File: config.mk
export PLATFORM = ihp-sg13g2
export DESIGN_NAME = nibble_serializer
export DESIGN_NICKNAME = d
export VERILOG_FILES = /design/src/rtl/mux_pkg.sv /design/src/rtl/mux.sv /design/src/rtl/nibble_serializer.sv
export SDC_FILE = /design/constraint.sdc
export NUM_CORES = 1
export LEC_CHECK = 0
export BUFFER_PORTS_ARGS = -buffer_cell sg13g2_buf_2
export CORE_AREA = 20 20 83 86
export DETAILED_ROUTE_END_ITERATION = 10
export DIE_AREA = 0 0 103 106
export PLACE_DENSITY = 0.43
export SLEW_MARGIN = 20
export SYNTH_ARGS = -nofsm -noshare
export SYNTH_HDL_FRONTEND = slang
export SYNTH_SLANG_ARGS = --single-unit
File: constraint.sdc
create_clock -name clk -period 0.8 [get_ports clk]
set_input_delay 0.16 -clock clk [delete_from_list [all_inputs] [get_ports clk]]
set_output_delay 0.16 -clock clk [all_outputs]
set_load 0.01 [all_outputs]
File: src/rtl/mux_pkg.sv
// Shared definitions for the nibble serializer and its 4:1 output mux.
package mux_pkg;

  localparam int NIBBLE_BITS = 4;

  typedef enum logic {
    IDLE  = 1'b0,
    SHIFT = 1'b1
  } state_e;

  // Mux select for a given bit count; MSB-first walks the nibble from bit 3 down.
  function automatic logic [1:0] sel_of(input logic [1:0] cnt, input bit msb_first);
    return msb_first ? (2'd3 - cnt) : cnt;
  endfunction

endpackage

File: src/rtl/mux.sv
// Combinational 4:1 mux: out is the data bit addressed by select.
module mux
  import mux_pkg::*;
(
  input  logic [1:0]             select,
  input  logic [NIBBLE_BITS-1:0] data,
  output logic                   out
);

  assign out = data[select];

endmodule

File: src/rtl/nibble_serializer.sv
// Serializes 4-bit nibbles one bit per accepted beat through a 4:1 mux,
// accepting the next nibble on the last beat so words stream without a bubble.
module nibble_serializer
  import mux_pkg::*;
#(
  parameter bit MSB_FIRST = 1'b0
) (
  input  logic                   clk,
  input  logic                   rst,
  input  logic                   in_valid,
  input  logic [NIBBLE_BITS-1:0] in_data,
  output logic                   in_ready,
  output logic [1:0]             sel,
  output logic [NIBBLE_BITS-1:0] data,
  output logic                   ser_out,
  output logic                   ser_valid,
  input  logic                   ser_ready,
  output logic                   ser_last,
  output state_e                 dbg_state_o
);

  // Handshakes: a transfer happens on a rising edge where valid and ready are
  // both high; valid never depends on ready, while in_ready may depend on ser_ready.
  state_e                 state_q, state_d;
  logic [1:0]             cnt_q, cnt_d;
  logic [NIBBLE_BITS-1:0] data_q, data_d;
  logic                   last_beat;

  assign last_beat = (state_q == SHIFT) && (cnt_q == 2'd3) && ser_ready;
  assign in_ready  = (state_q == IDLE) || last_beat;

  always_comb begin
    state_d = state_q;
    cnt_d   = cnt_q;
    data_d  = data_q;
    if (in_valid && in_ready) begin
      data_d  = in_data;
      cnt_d   = 2'd0;
      state_d = SHIFT;
    end else if (last_beat) begin
      cnt_d   = 2'd0;
      state_d = IDLE;
    end else if ((state_q == SHIFT) && ser_ready) begin
      cnt_d = cnt_q + 2'd1;
    end
  end

  always_ff @(posedge clk) begin
    if (rst) begin
      state_q <= IDLE;
      cnt_q   <= 2'd0;
      data_q  <= '0;
    end else begin
      state_q <= state_d;
      cnt_q   <= cnt_d;
      data_q  <= data_d;
    end
  end

  // Select parks at 0 outside SHIFT so reset and idle present bit 0.
  assign sel         = (state_q == SHIFT) ? sel_of(cnt_q, MSB_FIRST) : 2'd0;
  assign data        = data_q;
  assign ser_valid   = (state_q == SHIFT);
  assign ser_last    = (state_q == SHIFT) && (cnt_q == 2'd3);
  assign dbg_state_o = state_q;

  mux u_mux (
    .select (sel),
    .data   (data_q),
    .out    (ser_out)
  );

endmodule

Word level (Yosys, flattened, before mapping) --
Cells that the tools add are included.
Cells by class: reductions and logical operators 7, shift-type cells 0, equality and inequality tests 1, multiplexer cells 5, $lt $le $gt $ge 1, add/sub/neg operators 1, bitwise operators 1, $mul 0, div/mod/pow operators 0
Operators with widths (number):
- logical AND 1 bit | 4
- less-than comparator 2 x 3 -> 1 bit, second input constant | 1
- 2-to-1 mux 1 bit | 3
- OR reduction 3 bit | 1
- adder 2 x 1 -> 2 bit, second input constant | 1
- binary-select mux 1 bit (select 2 bit) | 1
- == test 2 bit, second input constant | 1
- 2-to-1 mux 2 bit | 1
- nonzero test 2 bit | 1
- logical OR 1 bit | 1
- inverter 1 bit | 1
Storage, ports and cells: input port bits 8, flip-flop bits (word level) 7, memory bits (read-only) 0, bits in latches 0, memories 0, output and inout bits 11, memory bits (writable) 0

Depth between registers and ports, before layout --
Gate-level depths: netlist of the first run.
word-level depth 6, depth in mapped cells 3, mapped depth without buffers 3

Cells and area by module --
From an unflattened synthesis of the first run, not the netlist that was laid out.
Unflattened totals: cells, all modules 39, area, all modules 698.5 um^2
Modules (own cells, without submodules):
- nibble_serializer | instances 1, cells each 38, area an instance 660.4 um^2, sequential area each 342.9 um^2
- mux | instances 1, cells each 1, area an instance 38.1 um^2, sequential area each 0.0 um^2

Worst setup path before layout of the first run --
OpenSTA, ideal clock, no wires.
kind register to register, start reg cnt_q[0], end reg data_q[0] (netlist: data[0]), setup slack 0.007 ns, buffers on the path 0, stages on the path, launching flop included 4, arrival time 0.671 ns, library setup time 0.122 ns, cells stage by stage dfrbpq_1 nand3_1 a21oi_2 mux2_1
Between the ends: cells in the longest elaborated chain, start to end 5
Ends and longest elaborated chain:
- from (decl) | line nibble_serializer.sv:25 | logic [1:0] cnt_q, cnt_d;
- from (signal assigned) | line nibble_serializer.sv:55 | cnt_q <= cnt_d;
- == test 2 bit | line nibble_serializer.sv:29 | assign last_beat = (state_q == SHIFT) && (cnt_q == 2'd3) && ser_ready;
- logical AND 1 bit (2 in a row) | line nibble_serializer.sv:29
- logical OR 1 bit | line nibble_serializer.sv:30 | assign in_ready = (state_q == IDLE) || last_beat;
- logical AND 1 bit | line nibble_serializer.sv:36 | if (in_valid && in_ready) begin
- to (signal assigned) | line nibble_serializer.sv:56 | data_q <= data_d;
- to (decl) | line nibble_serializer.sv:26 | logic [NIBBLE_BITS-1:0] data_q, data_d;
No other way between the ends. A chain may end at the register's enable or synchronous reset.

Final worst setup path of the first run --
start reg cnt_q[0], end reg data_q[1] (netlist: data[1])
Same word-level chain as after synthesis.

==> results of run 1 <==
-- synthesized netlist by cell type, drive strengths merged --
master	number	area, sq um
buf	2	16.3
xor2	1	14.5
o21ai	1	9.07
nand2b	1	9.07
mux2	5	92.5
nor2b	8	72.6
tiehi	1	7.26
dfrbpq	7	343
nand3	4	36.3
or2	1	9.07
nand2	2	14.5
and2	3	27.2
a21oi	4	41.7
inv	3	16.3
a22oi	2	21.7
-- repair_timing --
action | in CTS | in global routing
gates resized for setup | 8 | 2
pin swaps | 5 | 4
setup endpoints to repair | 9 | 14
setup buffers | 7 | 2
-- worst max-delay path: stages, from the launching register on --
cell and delay, ns:
dfrbpq_2 0.21, buf_1 0.11, nand3_1 0.10, buf_1 0.10
a21oi_2 0.14, mux2_1 0.19
-- layer usage --
metal   part of all wire [%]  vias up
Metal3                    47        2
Metal1                     -      235
Metal5                     0        -
Metal2                    52      178
Metal4                  0.54        0
-- per-stage QoR --
| step | power [uW] | hold WS (ns) |
|---|---|---|
| 2_1_floorplan | 568 | 0.298 |
| 3_3_place_gp | 620 | 0.335 |
| 3_5_place_dp | 621 | 0.334 |
| 4_1_cts | 801 | 0.161 |
| 5_1_grt | 838 | 0.165 |
| 6_report | 798 | 0.168 |
-- layout make-up --
| type | instances | area (sq um) |
|---|---|---|
| fill | 272 | 2640 |
| multi-input combinational | 32 | 352 |
| sequential | 7 | 348 |
| timing repair buffer | 36 | 332 |
| tie | 7 | 50.8 |
| clock buffer | 3 | 27.2 |
| inverter | 3 | 16.3 |
| clock inverter | 1 | 5.44 |
-- power by group through the flow --
stage	clock network, uW	logic, uW	registers (uW)
floorplan	0	54.3	514
CTS	170	124	508
global route	187	142	508
detailed placement	0	108	512
global placement	0	108	513
finish	162	129	507
-- state kept, by name, summed over array words and instances (netlist names) --
register     cells
dbg_state_o      1
data             4
cnt_q            2
-- path summary, 6_finish.rpt --
kind	endpoint	depth (start not counted)	start	slack, ns
max	data[1]$_SDFFE_PP0P_	5	cnt_q[0]$_SDFFE_PP0P_	-0.17
min	dbg_state_o$_SDFFE_PP0P_	2	rst	0.17
min reg2reg	cnt_q[0]$_SDFFE_PP0P_	3	dbg_state_o$_SDFFE_PP0P_	0.39
max reg2reg	data[1]$_SDFFE_PP0P_	5	cnt_q[0]$_SDFFE_PP0P_	-0.17
-- logic make-up (layout without fill, tap and decap cells) --
family / count (synthesis) / after routing / synth area share [%]
other cells: 1 / 7 / 0.993
flops: 7 / 7 / 46.9
mux: 5 / 5 / 12.7
buf+inv: 5 / 43 / 4.47
compound gates: 7 / 7 / 9.92
xor+xnor: 1 / 1 / 1.99
simple gates: 19 / 19 / 23.1
==> flow_summary.json, run 1 <==
{
  "slew_headroom_pct": 94.3,
  "yosysWarnings": 1,
  "crit_fanout": 4,
  "nets": 98,
  "die-area_sq_um": 10900,
  "vias": 415,
  "start_kind": "flop",
  "metal3_length_microns": 870,
  "metal2_length_microns": 955,
  "cp-end-kind": "flop",
  "use_metal4_pct": 0,
  "clock-sinks": 7,
  "gr-usage-metal3_pct": 4.34,
  "status": "finished with violations",
  "drt_iter0_markers": 22,
  "synth_cells": 45,
  "grt_max_degree": 8,
  "synth_area_sq_um": 731,
  "wire_per_inst_microns": 20.6,
  "clk_pin_slew_ns": 0.05,
  "hold_viol_final": 0,
  "design_area_sq_um": 1130,
  "finalCritPeriodShare_pct": 121,
  "postCtsHoldBufs": 0,
  "comb_power_share_pct": 16.2,
  "initial_core_util_pct": 19.4,
  "die_w_microns": 103,
  "cts_root_buffer": "buf_2",
  "drc": 0,
  "grtUsageTotal_pct": 2.65,
  "min_path_type": "input pin to flop",
  "violations": "setup timing",
  "gr-max-usage-layer": "Metal2",
  "cts_htree_levels": 1,
  "leakagePower_uw": 0.168,
  "synth_cell_types": 18,
  "io_buffers": 18,
  "grt_pass1_wl_microns": 2890,
  "grt_pass1_vias": 471,
  "grt_overflow": 0,
  "grtUsagemetal2_pct": 6.57,
  "drtPass1Iterations": 3,
  "rsz0062_at_grt": "yes",
  "post-place-cells": 77,
  "synth-seq-area-share_pct": 46.9,
  "antenna_found_initial": 0,
  "worstPathArrival_ns": 1.01,
  "pwr-share-clk_pct": 20.3,
  "switching_power_uw": 148,
  "cts_buffers": 3,
  "seqPwrFrac_pct": 63.5,
  "syn2layout_area_growth_pct": 54.8,
  "core_sq_um": 3770,
  "skew_ns": 0.00602,
  "syn-mean-instance-area_sq_um": 16.2,
  "io_pins": 19,
  "placed_cell_area_sq_um": 998,
  "final_cell_mix": "24 x buf_2, 13 x buf_1, 8 x nor2b_1",
  "max-vdd-ir-drop_uv": 4040,
  "postLayoutCoreUtil_pct": 30.0,
  "p_int_uw": 650,
  "worst_pin_slew_ns": 0.142,
  "drv_slew": 0,
  "fin_crit_ns": 0.970,
  "clock.fmax_ghz": 1.03,
  "die-height_microns": 106,
  "stdcell_count": 89,
  "cts_tree": "done",
  "num_antenna_cells": 0,
  "layout_commonest_cell": "buf_2",
  "place_ws_ns": -0.0155,
  "ys_ff_latch": 7,
  "fp-row-count": 16,
  "drv_fanout": 0,
  "path_class": "flop to flop",
  "crit_required_ns": 0.84,
  "cts_max_path_buffers": 2,
  "p_per_area_nw_per_um2": 705,
  "ant_nets": 0,
  "tap_cells": 0,
  "setup_ws_ns": -0.170,
  "setup_viol": 11,
  "vias_per_cell": 4.66,
  "drive_gt1_share_pct": 36.0,
  "drt_wl_total_microns": 1840,
  "place.gp.congestion": 0.543,
  "dr_wl_metal4_microns": 10,
  "clk_latency_ns": 0.15,
  "setup_tns_ns": -1.25,
  "drv_cap": 0,
  "sw_frac_of_total_pct": 18.5,
  "dp_hpwl_microns": 1490
}
Note: power is estimated with default switching activity, not from simulation.
==> run 2: changes to the inputs <==
--- a/config.mk
+++ b/config.mk
@@ -9,7 +9,9 @@
 export CORE_AREA = 20 20 83 86
 export DETAILED_ROUTE_END_ITERATION = 10
 export DIE_AREA = 0 0 103 106
+export HOLD_SLACK_MARGIN = 0.1
 export PLACE_DENSITY = 0.43
+export SKIP_CTS_REPAIR_TIMING = 1
 export SLEW_MARGIN = 20
 export SYNTH_ARGS = -nofsm -noshare
 export SYNTH_HDL_FRONTEND = slang
==> flow_summary.json, run 2 (synthesis results as in run 1) <==
{
  "crit_slowest_cell": "dfrbpq_2",
  "cts_root_buffer": "buf_2",
  "nets": 94,
  "cp-end-kind": "output pin",
  "grt_overflow": 0,
  "worstPathArrival_ns": 0.77,
  "ff2ff_path_depth": 5,
  "layout_commonest_cell": "buf_2",
  "grt_max_degree": 8,
  "metal2_length_microns": 869,
  "antenna_found_initial": 0,
  "metal3_length_microns": 860,
  "min_path_type": "input pin to flop",
  "setup_viol": 8,
  "final_cell_mix": "25 x buf_2, 10 x buf_1, 8 x nor2b_1",
  "largest_reg_flops": 4,
  "syn2layout_area_growth_pct": 46.2,
  "drt_iter0_markers": 29,
  "wire_per_inst_microns": 20.3,
  "cts_tree": "done",
  "io_pins": 19,
  "top_layer_used": "Metal3",
  "max-vdd-ir-drop_uv": 1760,
  "core_sq_um": 3770,
  "r2r_end": "data[1]$_SDFFE_PP0P_",
  "cts_buffers": 3,
  "crit_fanout": 4,
  "clk_latency_ns": 0.15,
  "initial_core_util_pct": 19.4,
  "p_per_area_nw_per_um2": 731,
  "leakagePower_uw": 0.172,
  "die_w_microns": 103,
  "design_area_sq_um": 1070,
  "vias": 402,
  "path_cells": "mux2_2 > a22oi_1 > o21ai_1 > buf_2",
  "die-area_sq_um": 10900,
  "cts_htree_levels": 1,
  "dr_wl_metal4_microns": 0,
  "place.gp.congestion": 0.543,
  "fp-row-count": 16,
  "start_kind": "flop",
  "finalCritPeriodShare_pct": 116,
  "drc": 0,
  "crit_required_ns": 0.64,
  "drv_slew": 0,
  "tap_cells": 0,
  "n_fill_cell": 266,
  "drt_wl_total_microns": 1730,
  "rsz0062_at_grt": "yes",
  "crit_end": "ser_out",
  "status": "finished with violations",
  "stdcell_count": 85,
  "path_class": "flop to output pin",
  "post-place-cells": 77,
  "hold_viol_final": 0,
  "placed_cell_area_sq_um": 998,
  "r2r_start": "cnt_q[0]$_SDFFE_PP0P_",
  "clock.fmax_ghz": 1.07,
  "die-height_microns": 106,
  "cts_max_path_buffers": 2,
  "skew_ns": 0.00344,
  "r2r_slack_ns": -0.09,
  "dp_hpwl_microns": 1490,
  "drive_gt1_share_pct": 35.3,
  "fin_crit_ns": 0.931,
  "num_antenna_cells": 0,
  "ant_nets": 0,
  "p_total_uw": 781,
  "worst_pin_slew_ns": 0.142,
  "grt_pass1_wl_microns": 2760,
  "setup_ws_ns": -0.131,
  "grt_pass1_vias": 444,
  "startpoint": "cnt_q[0]$_SDFFE_PP0P_",
  "io_buffers": 18,
  "drv_fanout": 0,
  "violations": "setup timing",
  "critPathMaxStageDelay_ns": 0.20,
  "vias_per_cell": 4.73,
  "clk_pin_slew_ns": 0.05,
  "drtPass1Iterations": 4,
  "clock-sinks": 7,
  "grtUsageTotal_pct": 2.54,
  "drv_cap": 0,
  "slew_headroom_pct": 94.4
}
## run 2: worst max-delay path: cells and delay by family (launching register included)
family	cells	cell delay [ns]
flops	1	0.20
mux	1	0.18
buf+inv	1	0.09
compound gates	2	0.14
## run 2: layout make-up
class / count / area, sq um / area share, %
clock inverters: 1 / 5.44 / 0.509
clock buffers: 3 / 27.2 / 2.55
inverters: 3 / 16.3 / 1.53
multi-input cells: 32 / 348 / 32.6
flip-flops and latches: 7 / 348 / 32.6
repair buffers: 32 / 272 / 25.5
tie cells: 7 / 50.8 / 4.75
## run 2: through the flow
stage / TNS, ns / setup WS (ns) / hold WS [ns] / utilization [%]
after floorplan: 0 / 0.00684 / 0.298 / -
after global placement: -0.0798 / -0.0218 / 0.335 / 26.4
after detailed placement: -0.0515 / -0.0155 / 0.334 / 26.4
after CTS: -0.718 / -0.179 / 0.161 / 27.3
after global routing: -1.32 / -0.202 / 0.165 / 28.3
final: -0.736 / -0.131 / 0.168 / 28.3
## run 2: layer usage
layer	vias up	track usage, %
Metal5	-	0
Metal2	176	6.02
Metal3	0	4.38
Metal4	0	0
Metal1	226	-
## run 2: power breakdown
part	internal [uW]	switching (uW)	total (uW)
Sequential	496	11.0	507
Combinational	62.6	48.5	111
Clock	77.8	85.2	163
Total	637	145	781
## run 2: how the worst min path moves through the flow
stage | start | cells after the start | to
2_1_floorplan | in_valid | 2 | dbg_state_o$_SDFFE_PP0P_
3_3_place_gp | rst | 2 | dbg_state_o$_SDFFE_PP0P_
3_5_place_dp | rst | 2 | dbg_state_o$_SDFFE_PP0P_
4_1_cts | rst | 2 | dbg_state_o$_SDFFE_PP0P_
5_1_grt | rst | 2 | dbg_state_o$_SDFFE_PP0P_
6_report | rst | 2 | dbg_state_o$_SDFFE_PP0P_
==> run 3: changes to the inputs <==
--- a/config.mk
+++ b/config.mk
@@ -6,11 +6,14 @@
 export NUM_CORES = 1
 export LEC_CHECK = 0
 export BUFFER_PORTS_ARGS = -buffer_cell sg13g2_buf_2
+export CELL_PAD_IN_SITES_DETAIL_PLACEMENT = 0
+export CELL_PAD_IN_SITES_GLOBAL_PLACEMENT = 1
 export CORE_AREA = 20 20 83 86
+export CTS_BUF_LIST = sg13g2_buf_4
 export DETAILED_ROUTE_END_ITERATION = 10
 export DIE_AREA = 0 0 103 106
 export HOLD_SLACK_MARGIN = 0.1
-export PLACE_DENSITY = 0.43
+export PLACE_DENSITY = 0.51
 export SKIP_CTS_REPAIR_TIMING = 1
 export SLEW_MARGIN = 20
 export SYNTH_ARGS = -nofsm -noshare
==> constraint.sdc (replaced) <==
create_clock -name clk -period 1.06 [get_ports clk]
set_input_delay 0.212 -clock clk [delete_from_list [all_inputs] [get_ports clk]]
set_output_delay 0.212 -clock clk [all_outputs]
set_load 0.01 [all_outputs]
==> flow_summary.json, run 3 (synthesis results as in run 1) <==
{
  "clk_pin_slew_ns": 0.04,
  "setup_tns_ns": 0,
  "rsz0062_at_grt": "no",
  "pwr-share-clk_pct": 27.3,
  "cts_root_buffer": "buf_4",
  "layout_commonest_cell": "buf_2",
  "initial_core_util_pct": 19.4,
  "drv_cap": 0,
  "syn2layout_area_growth_pct": 36.0,
  "cts_tree": "done",
  "post-place-cells": 70,
  "slew_headroom_pct": 94.3,
  "p_int_uw": 522,
  "grtUsageTotal_pct": 2.39,
  "switching_power_uw": 109,
  "drt_iter0_markers": 10,
  "cts_htree_levels": 1,
  "comb_power_share_pct": 11.9,
  "ant_nets": 0,
  "io_pins": 19,
  "clk_latency_ns": 0.16,
  "fin_crit_ns": 1.02,
  "clock.fmax_ghz": 0.976,
  "stdcell_count": 74,
  "cts_max_path_buffers": 2,
  "p_per_area_nw_per_um2": 635,
  "vias": 374,
  "die-height_microns": 106,
  "register_area_sq_um": 345,
  "grt_pass1_vias": 433,
  "dr_wl_metal4_microns": 10,
  "clock-sinks": 7,
  "num_antenna_cells": 0,
  "min_path_type": "input pin to flop",
  "metal2_length_microns": 819,
  "hold_viol_final": 0,
  "seqPwrFrac_pct": 60.8,
  "worstPathArrival_ns": 0.81,
  "wire_per_inst_microns": 22.6,
  "die-area_sq_um": 10900,
  "drv_fanout": 0,
  "cp-end-kind": "output pin",
  "finalCritPeriodShare_pct": 96.6,
  "start_kind": "flop",
  "place.gp.congestion": 0.489,
  "drtPass1Iterations": 3,
  "path_class": "flop to output pin",
  "status": "complete, no violations",
  "drive_gt1_share_pct": 32.4,
  "metal3_length_microns": 842,
  "crit_fanout": 7,
  "io_buffers": 18,
  "crit_required_ns": 0.85,
  "fp-row-count": 16,
  "max-vdd-ir-drop_uv": 2740,
  "grt_max_degree": 9,
  "drt_wl_total_microns": 1670,
  "nets": 83,
  "cts_buffers": 3,
  "final_cell_mix": "18 x buf_2, 8 x nor2b_1, 7 x tiehi",
  "drv_slew": 0,
  "sw_frac_of_total_pct": 17.3,
  "grt_overflow": 0,
  "n_fill_cell": 289,
  "whs_ns": 0.277,
  "antenna_found_initial": 0,
  "path_cells": "mux2_2 > a22oi_1 > o21ai_1 > buf_2",
  "grt_pass1_wl_microns": 2720,
  "skew_ns": 0.00146,
  "worst_pin_slew_ns": 0.144,
  "setup_viol": 0,
  "tap_cells": 0,
  "die_w_microns": 103,
  "drc": 0,
  "critPathMaxStageDelay_ns": 0.23,
  "leakagePower_uw": 0.173,
  "multi_input_area_sq_um": 348,
  "largest_reg_flops": 4,
  "vias_per_cell": 5.05,
  "r2r_slack_ns": 0.20,
  "crit_slowest_cell": "dfrbpq_2",
  "core_sq_um": 3770
}
-- run 3: cell types whose count changed in the layout (fill, tap and decap cells not counted), sizes merged --
cell  previous run  this run
buf             35        24
-- run 3: cell type report --
class	count	share of cell area [%]
multi-input cells	32	35.0
clock buffers	3	4.38
flip-flops and latches	7	34.7
repair buffers	21	18.6
inverters	3	1.64
clock inverters	1	0.547
tie cells	7	5.11
-- run 3: worst paths after layout --
kind	start	end	cells past startpoint
hold reg to reg	dbg_state_o$_SDFFE_PP0P_	cnt_q[0]$_SDFFE_PP0P_	2
hold / removal	in_valid	dbg_state_o$_SDFFE_PP0P_	3
setup / recovery	cnt_q[0]$_SDFFE_PP0P_	ser_out	4
setup reg to reg	cnt_q[1]$_SDFFE_PP0P_	data[0]$_SDFFE_PP0P_	3
-- run 3: metrics by stage --
| stage | cell area (sq um) | total power [uW] | util [%] | setup slack [ns] |
|---|---|---|---|---|
| floorplan | 775 | 429 | - | 0.230 |
| global placement | 943 | 464 | 25.0 | 0.154 |
| detailed placement | 943 | 464 | 25.0 | 0.164 |
| CTS | 992 | 635 | 26.3 | -0.0115 |
| global route | 994 | 659 | 26.3 | 0.00399 |
| finish | 994 | 632 | 26.3 | 0.0356 |
-- run 3: metal layers --
| layer | track usage, % | vias to the layer above | part of all wire [%] |
|---|---|---|---|
| Metal4 | 0 | 0 | 0.60 |
| Metal5 | 0 | - | 0 |
| Metal1 | - | 205 | - |
| Metal3 | 4.18 | 4 | 50 |
| Metal2 | 5.56 | 165 | 49 |
-- run 3: worst max-delay path, delay by kind of cell, from the launching register on --
family / cells / cell delay [ns]
DFF: 1 / 0.23
AOI/OAI and AO/OA: 2 / 0.14
buffers and inverters: 1 / 0.09
muxes: 1 / 0.19
-- run 3: power by group through the flow --
| stage | Combinational, uW | Sequential (uW) | Clock (uW) |
|---|---|---|---|
| 6_report | 75.3 | 384 | 172 |
| 5_1_grt | 83.3 | 386 | 189 |
| 4_1_cts | 76.5 | 384 | 174 |
| 3_5_place_dp | 76.1 | 388 | 0 |
| 3_3_place_gp | 76.6 | 387 | 0 |
| 2_1_floorplan | 41.0 | 388 | 0 |
